<file path="src/rtl/arcade_io_event_device_pkg.sv">
// Shared constants and helpers for the arcade I/O event device.
// Event and command byte codes, parameter legality checks, event byte encoder.
// No ports; imported by the device top and its sub-modules.
package arcade_io_pkg;

  // Event bytes: press reports an upper-case letter, release a lower-case one.
  localparam logic [7:0] EVT_PRESS_BASE   = 8'h41;
  localparam logic [7:0] EVT_RELEASE_BASE = 8'h61;

  // Host command bytes received on the CDC OUT channel.
  localparam logic [7:0] CMD_ENABLE  = 8'h45;
  localparam logic [7:0] CMD_DISABLE = 8'h44;
  localparam logic [7:0] CMD_RESYNC  = 8'h52;

  // One letter per input, so at most 26 inputs.
  function automatic bit num_inputs_ok(input int n);
    return (n >= 1) && (n <= 26);
  endfunction

  function automatic bit debounce_ok(input int n);
    return (n >= 2) && (n <= 32);
  endfunction

  function automatic bit fifo_depth_ok(input int d);
    return (d >= 2) && ((d & (d - 1)) == 0);
  endfunction

  function automatic logic [7:0] evt_byte(input logic pressed, input logic [4:0] idx);
    return (pressed ? EVT_PRESS_BASE : EVT_RELEASE_BASE) + {3'b000, idx};
  endfunction

endpackage

</file>
<file path="src/rtl/arcade_io_event_device_if.sv">
// USB_CDC byte channels between the event device and the CDC core.
// IN: device -> host event bytes (valid/ready). OUT: host -> device commands.
// master = event device side, slave = CDC core side.
interface arcade_io_event_device_if;
  logic [7:0] in_data;
  logic       in_valid;
  logic       in_ready;
  logic [7:0] out_data;
  logic       out_valid;
  logic       out_ready;

  modport master (
    output in_data, in_valid, out_ready,
    input  in_ready, out_data, out_valid
  );

  modport slave (
    input  in_data, in_valid, out_ready,
    output in_ready, out_data, out_valid
  );
endinterface

</file>
<file path="src/rtl/arcade_event_fifo.sv">
// Synchronous 8-bit event FIFO with flush, full/empty flags and occupancy.
// Latency: a pushed byte is visible on pop_data_o the cycle after the push.
// Backpressure: push while full is dropped unless a pop happens in the same cycle.
// Ports: clk_i/rst_i, flush_i, push_i/push_data_i, pop_i/pop_data_o, full_o, empty_o, level_o.
module arcade_event_fifo #(
  parameter int DEPTH = 8
) (
  input  logic                     clk_i,
  input  logic                     rst_i,
  input  logic                     flush_i,
  input  logic                     push_i,
  input  logic [7:0]               push_data_i,
  input  logic                     pop_i,
  output logic [7:0]               pop_data_o,
  output logic                     full_o,
  output logic                     empty_o,
  output logic [$clog2(DEPTH):0]   level_o
);
  localparam int AW = $clog2(DEPTH);
  localparam int LW = AW + 1;

  logic [7:0]  mem_q [DEPTH];
  logic [AW:0] wr_ptr_q, rd_ptr_q;
  logic        do_push, do_pop;

  assign do_pop  = pop_i && !empty_o;
  // A full FIFO still accepts a push when a pop frees a slot in the same cycle.
  assign do_push = push_i && (!full_o || do_pop);

  always_ff @(posedge clk_i or posedge rst_i) begin
    if (rst_i) begin
      wr_ptr_q <= '0;
      rd_ptr_q <= '0;
    end else if (flush_i) begin
      wr_ptr_q <= '0;
      rd_ptr_q <= '0;
    end else begin
      if (do_push) wr_ptr_q <= wr_ptr_q + 1'b1;
      if (do_pop)  rd_ptr_q <= rd_ptr_q + 1'b1;
    end
  end

  always_ff @(posedge clk_i) begin
    if (do_push && !flush_i) mem_q[wr_ptr_q[AW-1:0]] <= push_data_i;
  end

  assign pop_data_o = mem_q[rd_ptr_q[AW-1:0]];
  assign level_o    = wr_ptr_q - rd_ptr_q;
  assign empty_o    = (wr_ptr_q == rd_ptr_q);
  assign full_o     = (level_o == LW'(DEPTH));
endmodule

</file>
<file path="src/rtl/arcade_io_event_device.sv">
// Debounces button lines, scans them round-robin and queues press/release letters to USB_CDC IN.
// Latency: a debounced change reaches in_data at most NUM_INPUTS+2 cycles later (empty FIFO, ready high).
// Backpressure: FIFO absorbs IN stalls; when full the scanner stalls on the changed input, coalescing toggles.
// Ports: clk_i, rst_i, inputs_i (raw buttons), frame_i (USB frame), usb_configured_i,
//        enabled_o, fifo_level_o, bus (IN event bytes / OUT command bytes).
module arcade_io_event_device
  import arcade_io_pkg::*;
#(
  parameter int NUM_INPUTS  = 16,
  parameter int DEBOUNCE_MS = 10,
  parameter int FIFO_DEPTH  = 8
) (
  input  logic                          clk_i,
  input  logic                          rst_i,
  input  logic [NUM_INPUTS-1:0]         inputs_i,
  input  logic [10:0]                   frame_i,
  input  logic                          usb_configured_i,
  output logic                          enabled_o,
  output logic [$clog2(FIFO_DEPTH):0]   fifo_level_o,
  arcade_io_event_device_if.master      bus
);
  localparam int IW = (NUM_INPUTS > 1) ? $clog2(NUM_INPUTS) : 1;

  if (!num_inputs_ok(NUM_INPUTS) || !debounce_ok(DEBOUNCE_MS) || !fifo_depth_ok(FIFO_DEPTH)) begin : g_bad_params
    $error("arcade_io_event_device: parameter out of legal range");
  end

  // Only bit 0 of the frame number carries the 1 ms tick.
  logic unused_frame;
  assign unused_frame = ^frame_i[10:1];

  logic [NUM_INPUTS-1:0] sync1_q, sync2_q;
  logic                  frame_q, beat_q;

  always_ff @(posedge clk_i or posedge rst_i) begin
    if (rst_i) begin
      sync1_q <= '0;
      sync2_q <= '0;
      frame_q <= 1'b0;
      beat_q  <= 1'b0;
    end else begin
      sync1_q <= inputs_i;
      sync2_q <= sync1_q;
      frame_q <= frame_i[0];
      beat_q  <= frame_i[0] ^ frame_q;
    end
  end

  // Per-input debounce: the level only moves once DEBOUNCE_MS consecutive
  // 1 ms samples agree; anything shorter is treated as bounce.
  logic [NUM_INPUTS-1:0] deb_w;

  for (genvar i = 0; i < NUM_INPUTS; i++) begin : g_deb
    logic [DEBOUNCE_MS-1:0] hist_q, hist_d;
    logic                   lvl_q;

    assign hist_d = {hist_q[DEBOUNCE_MS-2:0], sync2_q[i]};

    always_ff @(posedge clk_i or posedge rst_i) begin
      if (rst_i) begin
        hist_q <= '0;
        lvl_q  <= 1'b0;
      end else if (beat_q) begin
        hist_q <= hist_d;
        if (&hist_d)       lvl_q <= 1'b1;
        else if (~|hist_d) lvl_q <= 1'b0;
      end
    end

    assign deb_w[i] = lvl_q;
  end

  logic [IW-1:0]         idx_q;
  logic [NUM_INPUTS-1:0] last_q;
  logic                  enabled_q, resync_q, out_ready_q, in_valid_q;
  logic [7:0]            in_data_q;

  logic       fifo_full, fifo_empty;
  logic [7:0] fifo_rd;
  logic       scan_active, cur_lvl, changed, pop, can_push, push, advance, cmd_acc;
  logic [IW-1:0] idx_next;

  // The scanner sits out the cycle a resync is applied so it cannot push
  // against last_queued bits that are about to be cleared.
  assign scan_active = enabled_q && usb_configured_i && !resync_q;
  assign cur_lvl     = deb_w[idx_q];
  assign changed     = (cur_lvl != last_q[idx_q]);
  assign pop         = usb_configured_i && !fifo_empty && (!in_valid_q || bus.in_ready);
  assign can_push    = !fifo_full || pop;
  assign push        = scan_active && changed && can_push;
  assign advance     = scan_active && (!changed || can_push);
  assign idx_next    = (idx_q == IW'(NUM_INPUTS - 1)) ? '0 : idx_q + 1'b1;
  assign cmd_acc     = bus.out_valid && out_ready_q;

  arcade_event_fifo #(.DEPTH(FIFO_DEPTH)) u_fifo (
    .clk_i       (clk_i),
    .rst_i       (rst_i),
    .flush_i     (!usb_configured_i),
    .push_i      (push),
    .push_data_i (evt_byte(cur_lvl, 5'(idx_q))),
    .pop_i       (pop),
    .pop_data_o  (fifo_rd),
    .full_o      (fifo_full),
    .empty_o     (fifo_empty),
    .level_o     (fifo_level_o)
  );

  always_ff @(posedge clk_i or posedge rst_i) begin
    if (rst_i) begin
      idx_q       <= '0;
      last_q      <= '0;
      enabled_q   <= 1'b1;
      resync_q    <= 1'b0;
      out_ready_q <= 1'b0;
      in_valid_q  <= 1'b0;
      in_data_q   <= 8'h00;
    end else begin
      out_ready_q <= 1'b1;

      // Commands land at the end of the accepting cycle, so a push made in
      // that same cycle always completes under the old settings.
      if (cmd_acc) begin
        case (bus.out_data)
          CMD_ENABLE:  enabled_q <= 1'b1;
          CMD_DISABLE: enabled_q <= 1'b0;
          default:     ;
        endcase
      end
      resync_q <= cmd_acc && (bus.out_data == CMD_RESYNC);

      if (!usb_configured_i || resync_q) begin
        idx_q  <= '0;
        last_q <= '0;
      end else if (advance) begin
        idx_q <= idx_next;
        if (push) last_q[idx_q] <= cur_lvl;
      end

      if (!usb_configured_i) begin
        in_valid_q <= 1'b0;
      end else if (pop) begin
        in_data_q  <= fifo_rd;
        in_valid_q <= 1'b1;
      end else if (bus.in_ready) begin
        in_valid_q <= 1'b0;
      end
    end
  end

  assign bus.in_data   = in_data_q;
  assign bus.in_valid  = in_valid_q;
  assign bus.out_ready = out_ready_q;
  assign enabled_o     = enabled_q;
endmodule

</file>
<file path="src/flat_wrapper.sv">
// flat-port wrapper written by rule: the top's interface ports become plain ports
module arcade_io_event_device_flat import arcade_io_pkg::*;
#(
  parameter int NUM_INPUTS  = 16,
  parameter int DEBOUNCE_MS = 10,
  parameter int FIFO_DEPTH  = 8
)
  (clk_i, rst_i, inputs_i, frame_i, usb_configured_i, enabled_o, fifo_level_o, bus_in_data, bus_in_valid, bus_out_ready, bus_in_ready, bus_out_data, bus_out_valid);
  arcade_io_event_device_if bus_i ();
  input  logic clk_i;
  input  logic rst_i;
  input  logic [NUM_INPUTS-1:0] inputs_i;
  input  logic [10:0] frame_i;
  input  logic usb_configured_i;
  output logic enabled_o;
  output logic [$clog2(FIFO_DEPTH):0] fifo_level_o;
  output wire logic [$bits(bus_i.in_data)-1:0] bus_in_data;
  output wire logic [$bits(bus_i.in_valid)-1:0] bus_in_valid;
  output wire logic [$bits(bus_i.out_ready)-1:0] bus_out_ready;
  input wire logic [$bits(bus_i.in_ready)-1:0] bus_in_ready;
  input wire logic [$bits(bus_i.out_data)-1:0] bus_out_data;
  input wire logic [$bits(bus_i.out_valid)-1:0] bus_out_valid;
  assign bus_in_data = bus_i.in_data;
  assign bus_in_valid = bus_i.in_valid;
  assign bus_out_ready = bus_i.out_ready;
  assign bus_i.in_ready = bus_in_ready;
  assign bus_i.out_data = bus_out_data;
  assign bus_i.out_valid = bus_out_valid;
  arcade_io_event_device #(.NUM_INPUTS(NUM_INPUTS), .DEBOUNCE_MS(DEBOUNCE_MS), .FIFO_DEPTH(FIFO_DEPTH)) u_core (.clk_i(clk_i), .rst_i(rst_i), .inputs_i(inputs_i), .frame_i(frame_i), .usb_configured_i(usb_configured_i), .enabled_o(enabled_o), .fifo_level_o(fifo_level_o), .bus(bus_i));
endmodule
</file>
<file path="config.mk">
export PLATFORM = ihp-sg13g2
export DESIGN_NAME = arcade_io_event_device_flat
export DESIGN_NICKNAME = d
export VERILOG_FILES = /design/src/rtl/arcade_io_event_device_pkg.sv /design/src/rtl/arcade_io_event_device_if.sv /design/src/rtl/arcade_event_fifo.sv /design/src/rtl/arcade_io_event_device.sv /design/src/flat_wrapper.sv
export SDC_FILE = /design/constraint.sdc
export NUM_CORES = 1
export LEC_CHECK = 0
export BUFFER_PORTS_ARGS = -buffer_cell sg13g2_buf_4
export CAP_MARGIN = 30
export CORE_MARGIN = 24
export CORE_UTILIZATION = 50
export CTS_BUF_LIST = sg13g2_buf_4 sg13g2_buf_8
export DETAILED_ROUTE_END_ITERATION = 10
export GPL_ROUTABILITY_DRIVEN = 0
export PLACE_DENSITY = 0.82
export SLEW_MARGIN = 0
export SYNTH_ARGS = -nofsm -noshare
export SYNTH_HDL_FRONTEND = slang
export SYNTH_SLANG_ARGS = --single-unit
</file>
<file path="constraint.sdc">
create_clock -name clk_i -period 4.2 [get_ports clk_i]
set_input_delay 0.42 -clock clk_i [delete_from_list [all_inputs] [get_ports clk_i]]
set_output_delay 0.42 -clock clk_i [all_outputs]
set_load 0.05 [all_outputs]
</file>
==> out/summary.txt, run 1 <==
Finished Layout Cells: 1,099
# hold bufs at CTS: 0
Post-Route WL: 30,450 µm
Final nets: 1,135
Post-Syn Instances: 926
Post-CTS setup repair buffer count: 0
Synth Cell Area: 22,300 µm²
FF-to-FF path depth: 8
Via count: 7,323
Area Overhead vs Synth: 9.405%
Hold depth: 0
RSZ-0062 raised after global routing: no
Die Area: 67,180 µm²
Seq/Total Area, Yosys: 61.73%
Worst R2R End: u_core.u_fifo.mem_q[3][3]
Metal4 routed WL: 330 µm
Area leader, netlist: dfrbpq_1
Seq pwr share: 66.8%
Avg WL per Cell: 27.71 µm
CTS tree: done
Combinational share of power: 12.3%
ANT cells: 0
Psw: 1366 µW
TritonRoute pass-1 iters: 4
Fin. max-slew vios: 0
H-Tree Depth: 3
Metal2 Wirelength: 16,960 µm
Setup TNS: 0 ns
GRT overflow: 0
Core area: 43,810 µm²
Crit path time final: 2.589 ns
Fmax: 386.3 MHz
#FFs+latches synth: 281
YS warnings: 1
Pin slew with the least headroom to its limit: 0.7000 ns
Placed Cells: 1,048
Leak: 1.383 µW
Worst-path fanout max: 7
CTS Buf Count: 45
GRT Util Overall: 6.040%
Post-synth top cells: dfrbpq_1, mux2_1, nand3_1, nor4_1, nand4_1
Highest layer used for signal routing: Metal5
Synth cell types: 33
Vias in the first global route: 7,713
Initial core utilization: 50.90%
Internal power: 5844 µW
Count of input and output buffers: 43
WL Metal3: 13,160 µm
CP Launch Point: u_core.idx_q[3]
Clock-pin transition on the worst setup and hold timing paths: 0.03 ns
Worst Path Class, Setup: reg2reg
Worst IR Drop VDD: 0.006076 V
Period utilisation layout: 61.64%
Antenna violations before repair: 0
Overall die width: 259.2 µm
Top cell type's share of synthesized area: 61.73%
Io pins: 55
Crit path to: u_core.u_fifo.mem_q[3][3]
Via density: 6.663
DR iter-0 viols: 309
Top cells by area, synth: dfrbpq_1, mux2_1, mux4_1
Worst min path class: reg2reg
FF-to-FF setup slack: 1.61 ns
# resized after CTS: 0
CTS sink cnt: 281
Global-route wire length before repair: 49,440 µm
Number of antenna-violating nets in the routed design: 0
Clock root cell: buf_8
Post-DP HPWL: 21,740 µm
WP data required: 4.36 ns
Max-fanout violation count: 0
Most numerous cell in the Yosys netlist: dfrbpq_1
CTS Buffer Depth: 3
Max-cap viol count: 0
Outcome: complete, no violations
Std cell rows: 55
PD cells: 295.6 nW/µm²
Final total power: 7212 µW
Ys flop type: dfrbpq_1
Reg2reg start: u_core.idx_q[3]
N_taps: 0
Sw frac: 18.94%
Largest net degree at the start of global routing: 9
Worst-skew pair later-pin latency: 0.28 ns
Setup violations, final: 0
Clock power frac: 20.9%
Syn avg cell area: 24.08 µm²
Final hold violation count: 0
CP arrival: 2.75 ns
Crit. End Element: flip-flop
Slew headroom: 72.08%
Share of cells above drive strength 1: 9.099%
Clock skew: 0.005430 ns
Die Y: 259.2 µm
Residual DRC: 0
Critical Path Source Type: flip-flop
cell type report:
class | count | area (µm²)
clock inverters | 2 | 23.59
repair buffers | 132 | 1270
tie cells | 50 | 362.9
multi-input cells | 570 | 7737
flip-flops and latches | 281 | 13770
clock buffers | 49 | 1156
fillers | 2135 | 19410
inverters | 15 | 83.46
registers in the layout, summed over array words and instances (netlist names), 4 cells and up:
signal	flops
u_core.bus.in_data	7
u_core.u_fifo.rd_ptr_q	4
u_core.idx_q	4
u_core.last_q	16
u_core.g_deb.lvl_q	16
u_core.u_fifo.mem_q	48
u_core.sync2_q	16
u_core.u_fifo.wr_ptr_q	4
u_core.sync1_q	16
u_core.g_deb.hist_q	144
cell families (layout without fill, tap and decap cells):
kind of cell / count (synthesis) / after routing / share of synthesized area, %
other: 2 / 50 / 0.06509
buffers and inverters: 73 / 198 / 3.515
AO/OA/AOI/OAI: 50 / 50 / 2.172
AND/OR/NAND/NOR: 284 / 284 / 11.85
multiplexers: 216 / 216 / 19.36
flip-flops: 281 / 281 / 61.73
XOR/XNOR: 20 / 20 / 1.302
routing by layer:
metal,GRT usage [%],vias to the layer above
Metal1,-,3898
Metal2,15.15,3338
Metal3,9.582,85
Metal4,0,2
Metal5,0,-
critical path, cell delays in order, from the launching register on:
cell      delay (ns)
dfrbpq_1        0.27
buf_1           0.22
mux4_1          0.28
a22oi_1         0.10
and3_2          0.23
xnor2_1         0.15
nor4_2          0.30
nand4_1         0.66
mux2_1          0.26
stage by stage:
| stage | setup WS (ns) | hold slack, ns | area [µm²] | util (%) |
|---|---|---|---|---|
| global route | 1.465 | 0.1794 | 24400 | 55.69 |
| detailed placement | 1.628 | 0.1842 | 23220 | 53.00 |
| CTS | 1.611 | 0.1908 | 24400 | 55.69 |
| finish | 1.611 | 0.1912 | 24400 | 55.69 |
| global placement | 1.613 | 0.1839 | 23220 | 53.00 |
| floorplan | 1.575 | 0.1836 | 22650 | - |
placed cells by master (no fill, tap or decap):
master,instances
nor4_1,43
nand3_1,44
nand2_1,37
buf_8,49
a21o_1,7
dfrbpq_1,281
buf_1,89
a21oi_1,14
nor2_1,38
nor3_1,28
tielo,1
and3_1,1
or2_1,1
mux4_1,20
mux2_1,196
xnor2_1,15
nor2_2,1
nor2b_1,10
buf_4,43
a22oi_1,3
tiehi,49
and2_1,24
nor2b_2,3
inv_1,15
nand4_1,42
xor2_1,5
o21ai_1,26
and3_2,1
nand2b_1,7
inv_8,1
nor4_2,1
inv_2,1
and4_1,3
how the worst min path moves through the flow:
| stage | from | to | slack [ns] |
|---|---|---|---|
| floorplan | u_core.sync1_q[0] | u_core.sync2_q[0] | 0.18 |
| global placement | u_core.sync1_q[1] | u_core.sync2_q[1] | 0.18 |
| detailed placement | u_core.sync1_q[14] | u_core.sync2_q[14] | 0.18 |
| CTS | u_core.sync1_q[10] | u_core.sync2_q[10] | 0.19 |
| global route | inputs_i[9] | u_core.sync1_q[9] | 0.18 |
| finish | u_core.sync1_q[10] | u_core.sync2_q[10] | 0.19 |
power groups by stage:
stage	Sequential (µW)	Combinational, µW	Clock, µW
floorplan	4780	708	0
global placement	4820	862	0
detailed placement	4840	889	0
CTS	4810	893	1520
global route	4880	960	1620
finish	4820	888	1510
Power figures use the tool's default switching activity.
==> run 2: changes to the inputs <==
--- a/config.mk
+++ b/config.mk
@@ -5,6 +5,7 @@
 export SDC_FILE = /design/constraint.sdc
 export NUM_CORES = 1
 export LEC_CHECK = 0
+export ABC_AREA = 1
 export BUFFER_PORTS_ARGS = -buffer_cell sg13g2_buf_4
 export CAP_MARGIN = 30
 export CORE_MARGIN = 24
@@ -12,7 +13,7 @@
 export CTS_BUF_LIST = sg13g2_buf_4 sg13g2_buf_8
 export DETAILED_ROUTE_END_ITERATION = 10
 export GPL_ROUTABILITY_DRIVEN = 0
-export PLACE_DENSITY = 0.82
+export PLACE_DENSITY = 0.79
 export SLEW_MARGIN = 0
 export SYNTH_ARGS = -nofsm -noshare
 export SYNTH_HDL_FRONTEND = slang
==> constraint.sdc (replaced) <==
create_clock -name clk_i -period 2.53 [get_ports clk_i]
set_input_delay 0.253 -clock clk_i [delete_from_list [all_inputs] [get_ports clk_i]]
set_output_delay 0.253 -clock clk_i [all_outputs]
set_load 0.05 [all_outputs]
==> run 2 against run 1 <==
Effect of this change:
- first-iteration DRC count rose by 80%
- final cell count grew 45%
- critical path depth increased by 7
- largest power group unchanged
==> out/summary.txt, run 2 <==
Metal2 Wirelength: 19,650 µm
Top cell type's share of synthesized area: 58.31%
Post-Syn Instances: 1,405
Area leader, netlist: dfrbpq_1
Syn avg cell area: 16.80 µm²
Final nets: 1,627
Crit path time final: 2.068 ns
Post-synth top cells: dfrbpq_1, nand2_1, inv_1, o21ai_1, nor2_1
Ys flop type: dfrbpq_1
Most numerous cell in the Yosys netlist: dfrbpq_1
Sw frac: 20.51%
CTS Buffer Depth: 3
N_taps: 0
Synth Cell Area: 23,610 µm²
Worst-skew pair later-pin latency: 0.29 ns
Via density: 6.064
Clock skew: 0.01237 ns
RSZ-0062 raised after global routing: no
Global-route wire length before repair: 58,790 µm
CTS Buf Count: 45
PD cells: 434.8 nW/µm²
Via count: 9,648
Finished Cell Area: 25,750 µm²
Placed standard-cell area: 24,570 µm²
Post-CTS setup repair buffer count: 0
CTS tree: done
Antenna violations before repair: 0
Top reg by flops: u_core.g_deb.hist_q
FF-to-FF path depth: 15
YS warnings: 1
Max-fanout violation count: 0
WHS: 0.05595 ns
Setup TNS: 0 ns
Clock root cell: buf_8
ANT cells: 0
Fmax: 483.6 MHz
Area Overhead vs Synth: 9.069%
CP Launch Point: u_core.idx_q[0]
Std cell rows: 56
Worst R2R End: u_core.u_fifo.mem_q[7][2]
Vias in the first global route: 9,752
Worst IR Drop VDD: 0.01056 V
Max-cap viol count: 0
Seq/Total Area, Yosys: 58.31%
Clock-pin transition on the worst setup and hold timing paths: 0.03 ns
#FFs+latches synth: 281
Outcome: complete, no violations
Avg WL per Cell: 22.40 µm
Overall die width: 265.3 µm
Commonest non-fill, non-tap cells in the layout: dfrbpq_1, nand2_1, inv_1, o21ai_1, buf_1
Critical path depth: 15
CP arrival: 2.21 ns
Clock power frac: 22.4%
Critical Path Source Type: flip-flop
Fin. max-slew vios: 0
H-Tree Depth: 3
CP cell instances: buf_1 -> nand2_2 -> nor2b_1 -> nor2_2 -> a21oi_1 -> nor2_1 -> nand2_1 -> nand2_2 -> nand2_2 -> nand2_2 -> buf_1 -> nor2b_2 -> buf_1 -> nand2_1 -> o21ai_1
# resized after CTS: 0
Worst-path fanout max: 8
Slew headroom: 84.86%
Crit-path most repeated cell: nand2_2
Share of cells above drive strength 1: 9.114%
Final total power: 11,200 µW
Crit. End Element: flip-flop
Post-DP HPWL: 27,080 µm
DR iter-0 viols: 557
CTS sink cnt: 281
Worst min path class: in2reg
Count of input and output buffers: 43
Number of antenna-violating nets in the routed design: 0
Worst path bufs/invs: 3
Top Family by Delay on Critical Path: simple AND/OR/NAND/NOR gates
Psw: 2297 µW
Seq pwr share: 65.3%
Die Area: 70,380 µm²
Reg2reg start: u_core.idx_q[0]
Io pins: 55
Most common cell after layout, fill and taps aside: dfrbpq_1
Post-Route WL: 35,630 µm
Initial core utilization: 51.40%
Largest net degree at the start of global routing: 9
Residual DRC: 0
FF-to-FF setup slack: 0.46 ns
Core area: 45,930 µm²
Number of flip-flops in the largest register: 144
Synth cell types: 33
Setup violations, final: 0
GRT Util Overall: 6.742%
Pin slew with the least headroom to its limit: 0.3795 ns
Top cells by area, synth: dfrbpq_1, nand2_1, o21ai_1
Crit path to: u_core.u_fifo.mem_q[7][2]
Combinational share of power: 12.2%
Metal4 routed WL: 1049 µm
Internal power: 8897 µW
TritonRoute pass-1 iters: 5
Crit-path slowest cell: dfrbpq_1
Worst Path Class, Setup: reg2reg
# hold bufs at CTS: 0
WL Metal3: 14,930 µm
Die Y: 265.3 µm
WP data required: 2.68 ns
Period utilisation layout: 81.72%
Crit-path max cell delay: 0.32 ns
Leak: 1.405 µW
GRT overflow: 0
Final hold violation count: 0
## run 2: cell types whose count changed in the layout (fill, tap and decap cells not counted), moves of 15 or more
cell	previous run	this run
nor2_2	1	16
inv_1	15	143
buf_1	89	115
nor2b_1	10	42
a21oi_1	14	69
mux2_1	196	27
nand2_1	37	275
and2_1	24	0
o21ai_1	26	129
nor2_1	38	91
nand3_1	44	86
mux4_1	20	0
## run 2: stage by stage
step           util [%]  worst slack, ns  std cells
2_1_floorplan         -          0.07235       1453
3_3_place_gp      53.50           0.5126       1540
3_5_place_dp      53.50           0.4679       1540
4_1_cts           56.06           0.4438       1591
5_1_grt           56.06           0.2483       1591
6_report          56.06           0.4624       1591
## run 2: how the worst min path moves through the flow
stage | from | depth (start not counted) | to | slack [ns]
finish | inputs_i[11] | 1 | u_core.sync1_q[11] | 0.06
floorplan | u_core.sync1_q[0] | 0 | u_core.sync2_q[0] | 0.18
CTS | inputs_i[11] | 1 | u_core.sync1_q[11] | 0.02
global route | inputs_i[11] | 1 | u_core.sync1_q[11] | 0.009
detailed placement | u_core.sync1_q[2] | 0 | u_core.sync2_q[2] | 0.18
global placement | u_core.sync1_q[2] | 0 | u_core.sync2_q[2] | 0.18
## run 2: layout make-up
cell class                 instances  area [µm²]
clock buffer                      49        1156
clock inverter                     2       23.59
fill                            2414       20180
inverter                         149       845.5
multi-input combinational        896        8081
sequential                       281       13770
tie                               50       362.9
timing repair buffer             164        1513
## run 2: power by group through the flow
stage | Clock (µW) | Sequential [µW] | Combinational [µW]
final | 2510 | 7310 | 1370
after global routing | 2700 | 7380 | 1540
after floorplan | 0 | 7340 | 997
after CTS | 2550 | 7320 | 1370
after detailed placement | 0 | 7370 | 1360
after global placement | 0 | 7340 | 1320
## run 2: worst reg2reg max path, stage delays in order (launching register included)
cell and delay, ns:
dfrbpq_1 0.32, buf_1 0.23, nand2_2 0.19, nor2b_1 0.11, nor2_2 0.06, a21oi_1 0.08, nor2_1 0.04, nand2_1 0.05
nand2_2 0.06, nand2_2 0.05, nand2_2 0.13, buf_1 0.15, nor2b_2 0.13, buf_1 0.20, nand2_1 0.08, o21ai_1 0.05
## run 2: routing by layer
metal,part of all wire (%),global-route usage (%),vias to the layer above
Metal4,2.9,0.1296,2
Metal1,-,-,5183
Metal5,0.0084,0,-
Metal2,55,17.26,4279
Metal3,42,10.31,184
## run 2: kinds of logic (layout without fill, tap and decap cells)
group | after synthesis | after routing | synth area share (%)
compound gates | 217 | 217 | 8.685
xor+xnor | 9 | 9 | 0.5534
buf+inv | 226 | 364 | 7.394
flops | 281 | 281 | 58.31
mux | 27 | 27 | 2.075
other cells | 2 | 50 | 0.06149
simple gates | 643 | 643 | 22.92
==> run 3: changes to the inputs <==
--- a/config.mk
+++ b/config.mk
@@ -13,7 +13,7 @@
 export CTS_BUF_LIST = sg13g2_buf_4 sg13g2_buf_8
 export DETAILED_ROUTE_END_ITERATION = 10
 export GPL_ROUTABILITY_DRIVEN = 0
-export PLACE_DENSITY = 0.79
+export PLACE_DENSITY = 0.81
 export SLEW_MARGIN = 0
 export SYNTH_ARGS = -nofsm -noshare
 export SYNTH_HDL_FRONTEND = slang
==> constraint.sdc (replaced) <==
create_clock -name clk_i -period 1.79 [get_ports clk_i]
set_input_delay 0.179 -clock clk_i [delete_from_list [all_inputs] [get_ports clk_i]]
set_output_delay 0.179 -clock clk_i [all_outputs]
set_load 0.05 [all_outputs]
==> run 3 against run 2 <==
Effect of this change:
- critical path type unchanged
- final cell count grew 3.0%
- register-to-register slack got worse by 0.31 ns
- critical path depth up 2
- die area stayed put
- sequential power increased by 41%
- final area increased by 2.3%
- first-iteration DRC count grew 2.9%
- non-clock buffer count is 48 higher
- worst hold slack got worse by 0.012 ns
==> out/summary.txt, run 3 (synthesis gave the netlist of run 2 again) <==
Outcome: complete, no violations
Commonest non-fill, non-tap cells in the layout: dfrbpq_1, nand2_1, inv_1, buf_1, o21ai_1
CTS tree: done
Via density: 6.064
Metal4 routed WL: 1310 µm
Final hold violation count: 0
Die Y: 265.3 µm
Clock skew: 0.01281 ns
GRT overflow: 0
Largest net degree at the start of global routing: 9
Clock-pin transition on the worst setup and hold timing paths: 0.03 ns
Avg WL per Cell: 22.35 µm
Crit-path slowest cell: dfrbpq_2
Util after Layout: 57.34%
Slew headroom: 87.26%
Fin. max-slew vios: 0
Top Family by Delay on Critical Path: simple AND/OR/NAND/NOR gates
ANT cells: 0
Max-fanout violation count: 0
RSZ-0062 raised after global routing: no
Critical Path Source Type: flip-flop
Std cell rows: 56
PD cells: 604.0 nW/µm²
Crit-path max cell delay: 0.25 ns
Worst Path Class, Setup: reg2reg
Initial core utilization: 51.40%
Period utilisation layout: 91.34%
Count of input and output buffers: 43
Io pins: 55
Vias in the first global route: 9,825
Worst-path fanout max: 7
GRT Util Overall: 6.907%
Post-Route WL: 36,630 µm
Worst IR Drop VDD: 0.01087 V
Setup TNS: 0 ns
Crit-path most repeated cell: nand2_2
Overall die width: 265.3 µm
Crit. End Element: flip-flop
Global-route wire length before repair: 60,080 µm
TritonRoute pass-1 iters: 5
Final nets: 1,675
Most common cell after layout, fill and taps aside: dfrbpq_1
Metal2 Wirelength: 20,230 µm
Post-CTS setup repair buffer count: 0
Fmax: 611.6 MHz
Post-DP HPWL: 27,750 µm
Worst min path class: in2reg
CTS Buffer Depth: 3
Worst-skew pair later-pin latency: 0.29 ns
Residual DRC: 0
Finished Cell Area: 26,330 µm²
H-Tree Depth: 3
CTS sink cnt: 281
Core area: 45,930 µm²
Multi-input logic area: 8085 µm²
DR iter-0 viols: 573
Antenna violations before repair: 0
Max-cap viol count: 0
Pin slew with the least headroom to its limit: 0.3193 ns
CP cell instances: buf_1 -> nand3_1 -> nand2_2 -> nor2_2 -> nor2_1 -> inv_1 -> nand2_2 -> nor2_2 -> nand2_2 -> nand2_2 -> nand2_2 -> buf_4 -> buf_1 -> inv_2 -> nor2_1 -> nand2_1 -> nand2_1
Die Area: 70,380 µm²
Worst path bufs/invs: 5
Setup violations, final: 0
Top reg by flops: u_core.g_deb.hist_q
CP arrival: 1.80 ns
Clock root cell: buf_8
Number of flip-flops in the largest register: 144
Via count: 9,939
Crit path time final: 1.635 ns
Share of cells above drive strength 1: 9.762%
Leak: 1.374 µW
N_taps: 0
Number of antenna-violating nets in the routed design: 0
Sequential cell area: 13,770 µm²
WP data required: 1.95 ns
Fill cell count: 2,404
Placed standard-cell area: 24,840 µm²
WL Metal3: 15,080 µm
CTS Buf Count: 45
Area Overhead vs Synth: 11.54%
-- run 3: cell types whose count changed in the layout (fill, tap and decap cells not counted), moves of 3 or more --
cell | previous run | this run
buf_1 | 115 | 133
buf_2 | 6 | 15
buf_8 | 49 | 52
dlygate4sd3_1 | 0 | 17
-- run 3: through the flow --
step	setup WS, ns	instances	hold slack (ns)	power [µW]
after floorplan	0.1049	1453	0.1836	11750
after global placement	0.1093	1571	0.1839	12260
after detailed placement	0.04351	1571	0.1842	12380
after CTS	0.02163	1639	0.02088	15950
after global routing	0.01996	1639	0.01422	16510
final	0.1550	1639	0.04397	15910
-- run 3: final timing paths --
path,startpoint,endpoint,slack [ns],cells after the start
worst max-delay path,u_core.idx_q[0],u_core.u_fifo.wr_ptr_q[2],0.15,17
worst min-delay path,bus_out_data[0],u_core.enabled_o,0.04,2
worst max register to register,u_core.idx_q[0],u_core.u_fifo.wr_ptr_q[2],0.15,17
worst min register to register,u_core.sync1_q[2],u_core.sync2_q[2],0.19,0
max in group asynchronous,rst_i,u_core.idx_q[1],1.03,5
min in group asynchronous,rst_i,u_core.sync1_q[2],0.11,2
-- run 3: per-layer routing --
| metal | share of wire, % | vias to the layer above | GRT usage, % |
|---|---|---|---|
| Metal1 | - | 5272 | - |
| Metal4 | 3.6 | 2 | 0.1049 |
| Metal3 | 41 | 231 | 10.35 |
| Metal5 | 0.035 | - | 0 |
| Metal2 | 55 | 4434 | 17.99 |
-- run 3: power breakdown --
part	total [µW]	switching, µW	internal, µW
clock network	3550	1530	2030
registers	10300	492	9840
logic	2020	1260	760
total	15900	3280	12600
-- run 3: what timing repair did --
item / in CTS / in global routing
endpoints found under the hold margin: 17 / 0
hold buffers: 17 / 0
setup endpoints to repair: 0 / 67
gates resized for setup: 0 / 12
-- run 3: layout make-up --
cell class              count  area share [%]
multi-input cells         896           30.70
clock inverters             2         0.08957
repair buffers            212           7.931
tie cells                  50           1.378
flip-flops and latches    281           52.28
clock buffers              49           4.389
inverters                 149           3.225
